## config.mk

```make
export PLATFORM = asap7
export DESIGN_NAME = linear_interpolator
export DESIGN_NICKNAME = d
export VERILOG_FILES = /design/src/rtl/linear_interpolator_pkg.sv /design/src/rtl/linear_interpolator_adder.sv /design/src/rtl/linear_interpolator.sv
export SDC_FILE = /design/constraint.sdc
export NUM_CORES = 1
export LEC_CHECK = 0
export BUFFER_PORTS_ARGS = -buffer_cell BUFx2_ASAP7_75t_R
export CELL_PAD_IN_SITES_DETAIL_PLACEMENT = 1
export CELL_PAD_IN_SITES_GLOBAL_PLACEMENT = 2
export CORE_ASPECT_RATIO = 1.5
export CORE_MARGIN = 1
export CORE_UTILIZATION = 42
export CORNER = BC
export DETAILED_ROUTE_END_ITERATION = 12
export GPL_TIMING_DRIVEN = 0
export PLACE_DENSITY = 0.84
export SETUP_SLACK_MARGIN = 10.0
export SLEW_MARGIN = 20
export SYNTH_ARGS = -nofsm -noshare
export SYNTH_HDL_FRONTEND = slang
export SYNTH_SLANG_ARGS = --single-unit
```

## constraint.sdc

```tcl
# times in ps, capacitances in fF
create_clock -name CLK -period 380 [get_ports CLK]
set_input_delay 57 -clock CLK [delete_from_list [all_inputs] [get_ports CLK]]
set_output_delay 57 -clock CLK [all_outputs]
set_load 2 [all_outputs]
```

## src/rtl/linear_interpolator_pkg.sv

```systemverilog
// Shared types and defaults for the linear upsampling interpolator.
package linear_interpolator_pkg;

    // Burst controller states
    typedef enum logic {
        ST_IDLE = 1'b0,
        ST_RUN  = 1'b1
    } state_t;

    localparam int DEF_WIDTH = 24;
    localparam int DEF_SHIFT = 3;

    // Number of output samples produced per input sample
    function automatic int upsample_factor(input int shift);
        return 1 << shift;
    endfunction

endpackage

```

## src/rtl/linear_interpolator_adder.sv

```systemverilog
// Generic N-bit two's-complement adder used for the accumulator step.
module linear_interpolator_adder #(
    parameter int N = 8
) (
    input  logic [N-1:0] i_a,
    input  logic [N-1:0] i_b,
    output logic [N-1:0] o_sum
);

    // Plain wrap-around sum; the caller guarantees no overflow
    always_comb begin
        o_sum = i_a + i_b;
    end

endmodule

```

## src/rtl/linear_interpolator.sv

```systemverilog
// Linear upsampling interpolator: each accepted input X produces L = 2^SHIFT
// outputs stepping from the previous sample P towards X, floor-rounded.
//
// state | meaning
// ------+-----------------------------------------------------------
// IDLE  | waiting for the next input sample, IN_READY high
// RUN   | emitting the L interpolated points of the current burst
module linear_interpolator
    import linear_interpolator_pkg::*;
#(
    parameter int WIDTH = DEF_WIDTH,
    parameter int SHIFT = DEF_SHIFT
) (
    input  logic             CLK,
    input  logic             RESET_N,
    input  logic [WIDTH-1:0] IN_DATA,
    input  logic             IN_VALID,
    output logic             IN_READY,
    output logic [WIDTH-1:0] OUT_DATA,
    output logic             OUT_VALID,
    input  logic             OUT_READY
);

    localparam int L    = upsample_factor(SHIFT);
    localparam int ACCW = WIDTH + SHIFT + 1;
    localparam logic [SHIFT-1:0] CNT_LAST = SHIFT'(L - 1);

    state_t             r_state;
    logic               r_in_ready;
    logic               r_out_valid;
    logic [WIDTH-1:0]   r_x;
    logic [WIDTH-1:0]   r_p;
    logic [WIDTH:0]     r_diff;
    logic [ACCW-1:0]    r_acc;
    logic [SHIFT-1:0]   r_cnt;

    logic [WIDTH:0]     w_diff_next;
    logic [ACCW-1:0]    w_acc_start;
    logic [ACCW-1:0]    w_diff_ext;
    logic [ACCW-1:0]    w_acc_next;

    // Step size and burst start point, both sign-extended before arithmetic
    always_comb begin
        w_diff_next = {IN_DATA[WIDTH-1], IN_DATA} - {r_p[WIDTH-1], r_p};
        w_acc_start = {{(SHIFT + 1){r_p[WIDTH-1]}}, r_p} << SHIFT;
        w_diff_ext  = {{SHIFT{r_diff[WIDTH]}}, r_diff};
    end

    linear_interpolator_adder #(
        .N (ACCW)
    ) u_acc_adder (
        .i_a   (r_acc),
        .i_b   (w_diff_ext),
        .o_sum (w_acc_next)
    );

    // Burst controller: accepts one sample, then walks acc by diff L times
    always_ff @(posedge CLK or negedge RESET_N) begin
        if (!RESET_N) begin
            r_state     <= ST_IDLE;
            r_in_ready  <= 1'b0;
            r_out_valid <= 1'b0;
            r_x         <= '0;
            r_p         <= '0;
            r_diff      <= '0;
            r_acc       <= '0;
            r_cnt       <= '0;
        end else begin
            case (r_state)
                ST_IDLE: begin
                    r_out_valid <= 1'b0;
                    if (IN_VALID && r_in_ready) begin
                        r_x         <= IN_DATA;
                        r_diff      <= w_diff_next;
                        r_acc       <= w_acc_start;
                        r_cnt       <= '0;
                        r_in_ready  <= 1'b0;
                        r_out_valid <= 1'b1;
                        r_state     <= ST_RUN;
                    end else begin
                        r_in_ready  <= 1'b1;
                    end
                end
                ST_RUN: begin
                    r_in_ready <= 1'b0;
                    if (OUT_READY) begin
                        r_acc <= w_acc_next;
                        r_cnt <= r_cnt + 1'b1;
                        if (r_cnt == CNT_LAST) begin
                            r_p         <= r_x;
                            r_out_valid <= 1'b0;
                            r_in_ready  <= 1'b1;
                            r_state     <= ST_IDLE;
                        end
                    end
                end
                default: begin
                    r_state     <= ST_IDLE;
                    r_in_ready  <= 1'b0;
                    r_out_valid <= 1'b0;
                end
            endcase
        end
    end

    // acc holds (P << SHIFT) + k*diff; its upper slice is the floor of acc / L
    always_comb begin
        OUT_DATA  = r_acc[SHIFT +: WIDTH];
        IN_READY  = r_in_ready;
        OUT_VALID = r_out_valid;
    end

endmodule
```

# Yosys cells after proc, flatten, opt, wreduce, memory -nomap -nowiden
# Cells that the tools add are included.
[classes]
bitwise = 1
muxes = 17
n_addsub = 3
eq_ne = 4
reduce_logical = 5
[op_table]
columns = ["op", "count"]
rows = [
  ["$mux W28", 2],
  ["$pmux W28 S2", 1],
  ["$add A28 B28 Y28", 1],
  ["$sub A24 B24 Y25", 1],
  ["$mux W1", 8],
  ["$mux W3", 2],
  ["$pmux W1 S2", 3],
  ["$pmux W3 S2", 1],
  ["$reduce_and A2 Y1", 3],
  ["$ne A2 B2 Y1 const B", 2],
  ["$add A3 B1 Y3 const B", 1],
  ["$eq A3 B3 Y1 const B", 1],
  ["$reduce_and A3 Y1", 1],
  ["$ne A2 B1 Y1 const B", 1],
  ["$logic_and A1 B1 Y1", 1],
  ["$not A1 Y1", 1],
]
[word_totals]
in_bits = 28
word_cells = 38
register_bits = 107

# Logic depth before layout (Yosys ltp)
# Gate-level depths: netlist of the first run.
[depth]
word_depth = 4
ltp_mapped = 13
ltp_nobuf = 13

# Hierarchy
# A second synthesis of the first run with hierarchy kept.
[hier_totals]
hier_cells = 903
area_unflattened_um2 = 122.676
[modules_own_cells]
columns = ["module", "area_per_inst_um2", "instances", "seq_area_each_um2", "cells_each"]
rows = [
  ["linear_interpolator", 96.082, 1, 40.562, 678],
  ["linear_interpolator_adder", 26.594, 1, 0.000, 225],
]

# Least setup slack after synthesis of the first run
# Ideal clock, no wire load.
[synth_path]
path_kind = "flip-flop to flip-flop"
from = "register r_p[5]"
to = "register r_diff[23]"
required_time_ps = 365.2
arrival_time_ps = 302.5
stages_incl_launch_ff = 14
synth_period_minus_slack_ps = 317.3
path_slack_ps = 62.7
n_path_buf = 0
cell_sequence = "DFFASRHQNx1 -> XOR2x2 -> AND3x1 -> OA211x2 -> OR3x1 -> AO21x1 -> AO21x1 -> AO21x1 -> AO21x1 -> MAJx2 -> INVx1 -> FAx1 -> AND2x2 -> AO21x1"
[synth_between]
elab_chain_len = 1
[synth_lines]
columns = ["item", "line", "source"]
rows = [
  ["start: declaration", "linear_interpolator.sv:32", "logic [WIDTH-1:0] r_p;"],
  ["start signal: assignment", "linear_interpolator.sv:90", "r_p <= r_x;"],
  ["$sub A24 B24 Y25", "linear_interpolator.sv:44", "w_diff_next = {IN_DATA[WIDTH-1], IN_DATA} - {r_p[WIDTH-1], r_p};"],
  ["named net w_diff_next[23]", "linear_interpolator.sv:37", "logic [WIDTH:0] w_diff_next;"],
  ["end signal: assignment", "linear_interpolator.sv:74", "r_diff <= w_diff_next;"],
  ["end: declaration", "linear_interpolator.sv:33", "logic [WIDTH:0] r_diff;"],
]
# The timed path passes the listed nets, and every way through them passes these cells.
# A chain may end at the register's enable or synchronous reset.

# Final worst setup path of the first run
# Ends and elaborated chain as after synthesis.

==> qor.yml, run 1 <==
outcome:
  status: "finished clean"
critical_path:
  crit_type: "flop to flop"
  max_stage_delay_ps: 60
  rrSetupSlack_ps: 32
  endpoint_kind: "flop"
  r2r-start: "r_p[5]$_DFFE_PN0P_"
  rr_worst_depth: 13
  worstReg2RegEnd: "r_diff[23]$_DFFE_PN0P_"
  crit_top_cell: "AO21x1"
  crit_chain: "XOR2x2 -> AND3x1 -> OA211x2 -> OR3x1 -> AO21x1 -> AO21x1 -> AO21x1 -> AO21x1 -> MAJx2 -> INVx1 -> FAx1 -> AND2x2 -> AO21x1"
  crit_start: "r_p[5]$_DFFE_PN0P_"
  crit_end: "r_diff[23]$_DFFE_PN0P_"
  critPathLaunchType: "flop"
  worstPathArrival_ps: 389
  cp_slowest_cell: "DFFASRHQNx1"
  crit_required_ps: 421
  crit_fanout: 5
clocking:
  cts_tree: "built"
  clkSinkCount: 106
  cts_setup_buffers: 0
  cts_resized: 0
  path_clk_slew_ps: 23
  clock_latency_ps: 53
  root_buffer: "BUFx4"
  htreeDepth: 3
  cts.hold.buffers_added: 0
  cts_buffers: 9
  clock_path_buffers: 2
yosys:
  synth-simple-area-share_pct: 20.2
  synth_cell_types: 42
  yosys_register_bits: 106
  yosys.area.top_type_share_pct: 34.5
  synth_xor_area_share_pct: 11.5
  netlist_area_um2: 116
  netlist.top_cell.by_area: "DFFASRHQNx1"
  yosys-top-cells-area: "DFFASRHQNx1 (35%), XOR2x2 (7.6%), AO21x1 (5.9%)"
  synth-adder-area-share_pct: 4.81
  synth_compound_area_share_pct: 21.5
  synth_comb_area_leader: "compound AO/OA/AOI/OAI gates"
  synth_cells: 854
  synth_warnings: 1
  syn_avg_cell_area_um2: 0.136
  synth_seq_area_share_pct: 34.5
timing:
  max_freq_mhz: 2870
  rsz0062_at_grt: "false"
  post-route-min-period_ps: 348
  worstMarginPinSlew_ps: 90.6
  worst_slack_ps: 31.8
  drv_slew: 0
  setup_viol: 0
  skew_ps: 4.60
  fin_setup_tns_ps: 0
  hold_viol_final: 0
  slew_headroom_pct: 71.7
  finalCritPeriodShare_pct: 91.6
place:
  pre_cts_ws_ps: 22.4
  dp_hpwl_um: 2030
  place.gp.congestion: 0.584
  io_buffer_count: 53
route:
  vias: 8044
  drt_iter0_drc: 168
  drtPass1Iterations: 4
  wire_per_inst_um: 2.15
  viasPerCell: 6.82
  drt-total-wl_um: 2540
  drc: 0
  antenna_left: 0
floorplanning:
  coreArea_um2: 274
  ios: 54
  initial_core_util_pct: 42.4
  dieWidth_um: 15.6
  die-area_um2: 349
  rows: 75
  die_h_um: 22.4
final_layout:
  multi_input_area_um2: 67.6
  nets: 1056
  nFillCells: 1878
  layout_common_cells: "BUFx2 (116), DFFASRHQNx1 (106), TIEHIx1 (106)"
  layout_commonest_cell: "BUFx2"
  drive_gt1_share_pct: 43.4
  area_growth_pct: 12.9
  regArea_um2: 40.2
  final_util_pct: 47.9
  diodes: 0
power_and_ir_drop:
  internal-power_mw: 2.31
  p_per_area_nw_per_um2: 29200
  sw_frac_of_total_pct: 39.9
  switchingPower_mw: 1.53
  seqPwrFrac_pct: 25.3
  power_mw: 3.84
  p_leak_nw: 76.3
  ir_worst_vdd_v: 0.00489
  clkPwrFrac_pct: 5.9
  pwr-share-comb_pct: 68.8
global_routing:
  track_usage_pct: 9.01
  grt_overflow: 0
  grt_pass1_wl_um: 3950
  first_global_vias: 7743
  grt_max_degree: 43
flow_run:
  drv_cap: 0
hold_path:
  hold_path.class: "input pin to asynchronous set/reset pin"
worst min-delay path by stage:
stage	start	end	cells after the start
floorplan	RESET_N	IN_READY$_DFF_PN0_	0
global placement	r_acc[24]$_DFFE_PN0P_	r_acc[24]$_DFFE_PN0P_	1
detailed placement	r_x[15]$_DFFE_PN0P_	r_p[15]$_DFFE_PN0P_	2
CTS	RESET_N	r_acc[24]$_DFFE_PN0P_	1
global route	RESET_N	r_acc[25]$_DFFE_PN0P_	1
finish	RESET_N	r_acc[24]$_DFFE_PN0P_	1
area by class of cell:
| class | count | area share, % |
|---|---|---|
| Buffer | 73 | 4.27 |
| Clock buffer | 11 | 0.888 |
| Clock inverter | 4 | 0.255 |
| Inverter | 68 | 2.26 |
| Multi-Input combinational cell | 606 | 51.4 |
| Sequential cell | 106 | 30.6 |
| Tap cell | 150 | 3.33 |
| Tie cell | 106 | 3.53 |
| Timing Repair Buffer | 55 | 3.44 |
cells by family after synthesis:
kind of cell / count (synthesis)
DFF: 106
xor gates and xnor gates: 83
other: 1
buffers and inverters: 141
AOI/OAI and AO/OA: 221
and+or+nand+nor: 261
adders and majority gates: 41
metrics by stage:
step,std cells,instance area [µm²],hold slack [ps]
after floorplan,959,121,40.1
after global placement,1162,129,49.0
after detailed placement,1164,130,49.4
after CTS,1179,131,9.33
after global routing,1179,131,8.32
final,1179,131,9.63
power groups by stage:
stage          clock network [mW]  logic [mW]  registers, mW
2_1_floorplan                   0        2.37          0.951
3_3_place_gp                    0        2.62          0.986
3_5_place_dp                    0        2.65          0.989
4_1_cts                     0.231        2.65          0.975
5_1_grt                     0.241        2.76          0.991
6_report                    0.225        2.64          0.973
synthesized netlist by cell type (all sizes together):
master,n
AND2,70
AO21,79
AO22,4
MAJ,38
AND4,8
AOI221,1
OR5,1
OAI21,8
BUF,73
NAND3,4
AO32,3
FA,3
TIEHI,1
OA211,21
XOR2,55
AND3,23
NOR2,39
DFFASRHQN,106
AO222,5
OR2,25
AOI22,3
OA31,4
AOI21,23
OA21,45
INV,68
NOR3,2
OR4,3
OA22,5
OA221,1
OA222,10
XNOR2,28
NAND2,58
AO211,1
AO221,5
OR3,28
AOI211,3
worst max-delay path, delay by kind of cell, from the launching register on:
kind,cells,cell delay [ps]
compound gates,6,127
flops,1,60
simple gates,3,56
fa+ha+maj,2,49
xor+xnor,1,33
buf+inv,1,9
flip-flops by register name, summed over array words and instances (netlist names):
| register | flops |
|---|---|
| r_acc | 27 |
| r_diff | 25 |
| r_p | 24 |
| r_x | 24 |
| r_cnt | 3 |
| IN_READY | 1 |
| OUT_VALID | 1 |
| r_state | 1 |
per-layer routing:
layer	share of wire, %	up-vias	wire, µm	track usage, %
M7	0	-	0	0
M6	0	0	0	0
M5	1.7	0	44	1.97
M4	5.6	47	142	1.79
M3	55	261	1390	20.3
M2	38	4645	959	19.4
M1	-	3091	-	-
No activity file was read; power rests on OpenSTA's default activity.
==> inputs of run 2 (changes only) <==
--- a/config.mk
+++ b/config.mk
@@ -12,9 +12,11 @@
 export CORE_MARGIN = 1
 export CORE_UTILIZATION = 42
 export CORNER = BC
+export CTS_CLUSTER_SIZE = 14
 export DETAILED_ROUTE_END_ITERATION = 12
 export GPL_TIMING_DRIVEN = 0
 export PLACE_DENSITY = 0.84
+export REMOVE_ABC_BUFFERS = 1
 export SETUP_SLACK_MARGIN = 10.0
 export SLEW_MARGIN = 20
 export SYNTH_ARGS = -nofsm -noshare
==> run 2 against run 1 <==
Critical endpoint unchanged. Fmax down 1.7%. Utilization down 1.7 points. Critical path type unchanged. Largest power group unchanged. Sequential share of layout area up 1.1 points. Global-route usage down 0.31 points. Cell count down 5.9%. Total power down 2.9%. First-iteration DRC count up 7.7%.
==> qor.yml, run 2 (synthesized netlist as in run 1, its figures left out) <==
critical_path:
  critical_path_buf_inv_count: 1
  endpoint_kind: "flop"
  worstPathArrival_ps: 394
  crit_end: "r_diff[23]$_DFFE_PN0P_"
  cp_num_cells: 13
  rr_worst_depth: 13
  worstReg2RegEnd: "r_diff[23]$_DFFE_PN0P_"
  r2r-start: "r_p[5]$_DFFE_PN0P_"
  rrSetupSlack_ps: 26
  crit_type: "flop to flop"
  cp_slowest_cell: "DFFASRHQNx1"
  max_stage_delay_ps: 58
  cp_top_family: "compound AO/OA/AOI/OAI gates"
  critPathLaunchType: "flop"
  crit_chain: "XOR2x2 -> AND3x1 -> OA211x2 -> OR3x1 -> AO21x1 -> AO21x1 -> AO21x1 -> AO21x1 -> MAJx2 -> INVx1 -> FAx1 -> AND2x2 -> AO21x1"
  crit_fanout: 5
  crit_top_cell: "AO21x1"
  crit_required_ps: 420
  crit_start: "r_p[5]$_DFFE_PN0P_"
final_layout:
  fin_cells: 1110
  drive_gt1_share_pct: 39.8
  diodes: 0
  nFillCells: 1840
  top_regs: "r_acc x27, r_diff x25"
  nets: 986
  layout_common_cells: "DFFASRHQNx1 (106), TIEHIx1 (106), AO21x1 (78)"
  regArea_um2: 40.2
  area_growth_pct: 8.84
  multi_input_area_um2: 67.7
  stdcell_area_um2: 127
  regMostFlops: "r_acc"
  largest_register_ffs: 27
place:
  place.gp.congestion: 0.570
  placed_cell_area_um2: 125
  io_buffer_count: 53
  dp.cells: 1093
  dp_hpwl_um: 1790
  pre_cts_ws_ps: -80.2
route:
  top_layer_used: "M5"
  drt_iter0_drc: 181
  drc: 0
  drtPass1Iterations: 4
  wl_m2_um: 879
  viasPerCell: 6.98
  antenna_left: 0
  route.m3.wl_um: 1390
  vias: 7751
  wl_m4_um: 114
  wire_per_inst_um: 2.20
  drt-total-wl_um: 2440
global_routing:
  grt_pass1_wl_um: 3880
  track_usage_pct: 8.70
  first_global_vias: 7623
  grt_max_degree: 50
  grt_overflow: 0
timing:
  post-route-min-period_ps: 354
  worst_slack_ps: 25.7
  slew_headroom_pct: 38.1
  setup_viol: 0
  max_freq_mhz: 2820
  fin_setup_tns_ps: 0
  worstMarginPinSlew_ps: 198
  rsz0062_at_grt: "false"
  hold_viol_final: 0
  drv_slew: 0
  skew_ps: 4.37
  finalCritPeriodShare_pct: 93.2
outcome:
  status: "finished clean"
power_and_ir_drop:
  ir_worst_vdd_v: 0.00468
  p_per_area_nw_per_um2: 29400
  switchingPower_mw: 1.51
  pwr-share-comb_pct: 65.1
  internal-power_mw: 2.22
  clkPwrFrac_pct: 6.2
  sw_frac_of_total_pct: 40.4
  seqPwrFrac_pct: 28.7
  p_leak_nw: 73.3
floorplanning:
  die-area_um2: 349
  dieWidth_um: 15.6
  coreArea_um2: 274
  initial_core_util_pct: 42.4
  die_h_um: 22.4
  ios: 54
  rows: 75
clocking:
  htreeDepth: 3
  cts_buffers: 9
  clock_latency_ps: 53
  root_buffer: "BUFx4"
  cts_tree: "built"
  clock_path_buffers: 2
  path_clk_slew_ps: 23
  cts.hold.buffers_added: 0
  clkSinkCount: 106
flow_run:
  drv_cap: 0
hold_path:
  hold_path.class: "input pin to asynchronous set/reset pin"
run 2: changes by cell type in the layout (fill, tap and decap cells not counted), moves of 2 or more:
cell,before,now
BUFx16f,2,4
BUFx2,116,54
BUFx3,6,2
BUFx4f,5,0
run 2: cell type report:
class / instances / area share [%]
Timing Repair Buffer: 58 / 4.14
Clock inverter: 4 / 0.253
Tap cell: 150 / 3.45
Inverter: 68 / 2.36
Clock buffer: 12 / 0.978
Tie cell: 106 / 3.66
Multi-Input combinational cell: 606 / 53.4
Sequential cell: 106 / 31.7
run 2: repair_timing:
item	CTS	global route
hold endpoints to repair	0	0
resized for setup	3	0
setup buffers	1	0
setup endpoints to repair	52	0
run 2: metrics by stage:
| step | hold slack [ps] | util, % | total power [mW] |
|---|---|---|---|
| 3_3_place_gp | 46.5 | 45.0 | 3.50 |
| 2_1_floorplan | 40.1 | - | 3.21 |
| 3_5_place_dp | 46.8 | 45.5 | 3.52 |
| 6_report | 4.58 | 46.2 | 3.73 |
| 4_1_cts | 4.14 | 46.2 | 3.74 |
| 5_1_grt | 1.42 | 46.2 | 3.87 |
run 2: layer usage:
metal	up-vias	track usage, %
M4	44	1.38
M3	252	20.5
M7	-	0
M5	0	2.57
M1	2952	-
M2	4503	17.4
M6	0	0
run 2: power groups by stage:
stage / clock network (mW) / logic, mW / registers [mW]
6_report: 0.230 / 2.43 / 1.07
5_1_grt: 0.243 / 2.54 / 1.09
4_1_cts: 0.234 / 2.44 / 1.07
3_5_place_dp: 0 / 2.42 / 1.10
3_3_place_gp: 0 / 2.40 / 1.10
2_1_floorplan: 0 / 2.16 / 1.04
run 2: worst min-delay path by stage:
| stage | startpoint | end | slack [ps] | cells past startpoint |
|---|---|---|---|---|
| after floorplan | RESET_N | IN_READY$_DFF_PN0_ | 40 | 0 |
| after global placement | r_p[22]$_DFFE_PN0P_ | r_p[22]$_DFFE_PN0P_ | 46 | 1 |
| after detailed placement | r_p[22]$_DFFE_PN0P_ | r_p[22]$_DFFE_PN0P_ | 47 | 1 |
| after CTS | RESET_N | r_acc[26]$_DFFE_PN0P_ | 4 | 1 |
| after global routing | RESET_N | r_acc[26]$_DFFE_PN0P_ | 1 | 1 |
| final | RESET_N | r_acc[26]$_DFFE_PN0P_ | 5 | 1 |
==> inputs of run 3 (changes only) <==
--- a/config.mk
+++ b/config.mk
@@ -5,6 +5,7 @@
 export SDC_FILE = /design/constraint.sdc
 export NUM_CORES = 1
 export LEC_CHECK = 0
+export ABC_CLOCK_PERIOD_IN_PS = 380
 export BUFFER_PORTS_ARGS = -buffer_cell BUFx2_ASAP7_75t_R
 export CELL_PAD_IN_SITES_DETAIL_PLACEMENT = 1
 export CELL_PAD_IN_SITES_GLOBAL_PLACEMENT = 2
@@ -12,6 +13,7 @@
 export CORE_MARGIN = 1
 export CORE_UTILIZATION = 42
 export CORNER = BC
+export CTS_BUF_LIST = BUFx8_ASAP7_75t_R BUFx16f_ASAP7_75t_R
 export CTS_CLUSTER_SIZE = 14
 export DETAILED_ROUTE_END_ITERATION = 12
 export GPL_TIMING_DRIVEN = 0
==> run 3 against run 2 <==
Global-route usage about the same. Cell area grew 0.47%. Clock power up 21%. Total power is 1.4% higher. Highest routed layer unchanged. Die area unchanged. Largest cell class unchanged. Via count fell by 0.26%. Clock skew down 0.73 ps. First-iteration DRC count fell by 18%. Cell count did not move. Setup slack got worse by 0.88 ps.
==> qor.yml, run 3 (synthesized netlist as in run 1, its figures left out) <==
power_and_ir_drop:
  pwr-share-comb_pct: 64.2
  ir_worst_vdd_v: 0.00492
  p_per_area_nw_per_um2: 29700
  switchingPower_mw: 1.51
  internal-power_mw: 2.27
  sw_frac_of_total_pct: 39.9
  p_leak_nw: 73.9
  seqPwrFrac_pct: 28.4
  clkPwrFrac_pct: 7.4
critical_path:
  r2r-start: "r_p[5]$_DFFE_PN0P_"
  crit_fanout: 5
  endpoint_kind: "flop"
  rrSetupSlack_ps: 25
  crit_top_cell: "AO21x1"
  crit_required_ps: 410
  critPathLaunchType: "flop"
  worstPathArrival_ps: 385
  cp_slowest_cell: "DFFASRHQNx1"
  crit_chain: "XOR2x2 -> AND3x1 -> OA211x2 -> OR3x1 -> AO21x1 -> AO21x1 -> AO21x1 -> AO21x1 -> MAJx2 -> INVx1 -> FAx1 -> AND2x2 -> AO21x1"
  rr_worst_depth: 13
  worstReg2RegEnd: "r_diff[23]$_DFFE_PN0P_"
  crit_type: "flop to flop"
  max_stage_delay_ps: 56
flow_run:
  drv_cap: 0
timing:
  hold_viol_final: 0
  finalCritPeriodShare_pct: 93.5
  setup_viol: 0
  drv_slew: 0
  slew_headroom_pct: 37.9
  rsz0062_at_grt: "false"
  max_freq_mhz: 2820
  fin_setup_tns_ps: 0
  skew_ps: 3.64
  worstMarginPinSlew_ps: 199
  hold_ws_ps: 15.0
  worst_slack_ps: 24.8
  post-route-min-period_ps: 355
final_layout:
  nets: 986
  top_regs: "r_acc x27, r_diff x25"
  nFillCells: 1845
  multi_input_area_um2: 67.7
  largest_register_ffs: 27
  regArea_um2: 40.2
  drive_gt1_share_pct: 39.6
  diodes: 0
  layout_common_cells: "DFFASRHQNx1 (106), TIEHIx1 (106), AO21x1 (78)"
  regMostFlops: "r_acc"
  area_growth_pct: 9.36
  fin_cells: 1110
route:
  drt-total-wl_um: 2440
  antenna_left: 0
  viasPerCell: 6.96
  wire_per_inst_um: 2.19
  drc: 0
  drt_iter0_drc: 149
  drtPass1Iterations: 4
  vias: 7731
global_routing:
  track_usage_pct: 8.75
  first_global_vias: 7627
  grt_overflow: 0
  grt_max_degree: 50
  grt_pass1_wl_um: 3890
place:
  dp.cells: 1093
  place.gp.congestion: 0.570
  pre_cts_ws_ps: -80.2
  dp_hpwl_um: 1790
  io_buffer_count: 53
clocking:
  clock_latency_ps: 45
  root_buffer: "BUFx8"
  htreeDepth: 3
  clkSinkCount: 106
  clock_path_buffers: 2
  path_clk_slew_ps: 16
  cts_tree: "built"
  cts_buffers: 9
  cts.hold.buffers_added: 0
floorplanning:
  dieWidth_um: 15.6
  die_h_um: 22.4
  die-area_um2: 349
  ios: 54
  initial_core_util_pct: 42.4
  rows: 75
  coreArea_um2: 274
hold_path:
  hold_path.class: "input pin to asynchronous set/reset pin"
outcome:
  status: "finished clean"
[run 3: cell count changes in the layout (fill, tap and decap cells not counted), sizes merged]
cell  delta
BUF      -2
INV      +2
[run 3: worst max path at each step]
stage / startpoint / to / slack (ps) / cells after the start
after floorplan: r_state$_DFF_PN0_ / r_acc[3]$_DFFE_PN0P_ / -26 / 7
after global placement: r_state$_DFF_PN0_ / r_acc[6]$_DFFE_PN0P_ / -154 / 7
after detailed placement: r_state$_DFF_PN0_ / r_acc[6]$_DFFE_PN0P_ / -80 / 7
after CTS: r_p[5]$_DFFE_PN0P_ / r_diff[23]$_DFFE_PN0P_ / 23 / 13
after global routing: r_p[5]$_DFFE_PN0P_ / r_diff[23]$_DFFE_PN0P_ / 14 / 13
final: r_p[5]$_DFFE_PN0P_ / r_diff[23]$_DFFE_PN0P_ / 25 / 13
[run 3: power by group through the flow]
stage               clock network (mW)  registers [mW]  logic (mW)
finish                           0.279            1.07        2.43
global route                     0.294            1.10        2.54
CTS                              0.283            1.08        2.44
detailed placement                   0            1.10        2.42
global placement                     0            1.10        2.40
floorplan                            0            1.04        2.16
[run 3: worst max-delay path, delay by kind of cell (launching register included)]
kind	cells	cell delay (ps)
compound gates	6	134
simple gates	3	57
flops	1	56
fa+ha+maj	2	49
xor+xnor	1	32
buf+inv	1	9
[run 3: final cells by class]
| cell class | instances | area share (%) |
|---|---|---|
| inverter | 68 | 2.35 |
| sequential | 106 | 31.6 |
| multi-input combinational | 606 | 53.2 |
| tie | 106 | 3.64 |
| clock buffer | 10 | 1.37 |
| timing repair buffer | 58 | 4.12 |
| clock inverter | 6 | 0.321 |
| tap | 150 | 3.44 |
[run 3: stage by stage]
stage               utilization (%)  total power, mW  instance area [µm²]
global placement               45.0             3.50                  124
floorplan                         -             3.21                  115
global route                   46.4             3.93                  127
detailed placement             45.5             3.52                  125
CTS                            46.4             3.80                  127
finish                         46.4             3.78                  127
[run 3: routing by layer]
metal | up-vias | routed length, µm | GRT usage, %
M2 | 4501 | 879 | 17.4
M6 | 0 | 0 | 0
M4 | 39 | 109 | 1.42
M7 | - | 0 | 0
M5 | 0 | 64 | 2.77
M1 | 2953 | - | -
M3 | 238 | 1380 | 20.5
[run 3: timing repair]
| action | 4_1_cts | 5_1_grt |
|---|---|---|
| endpoints found under the setup margin | 52 | 0 |
| gates resized for setup | 3 | 0 |
| setup buffers | 1 | 0 |
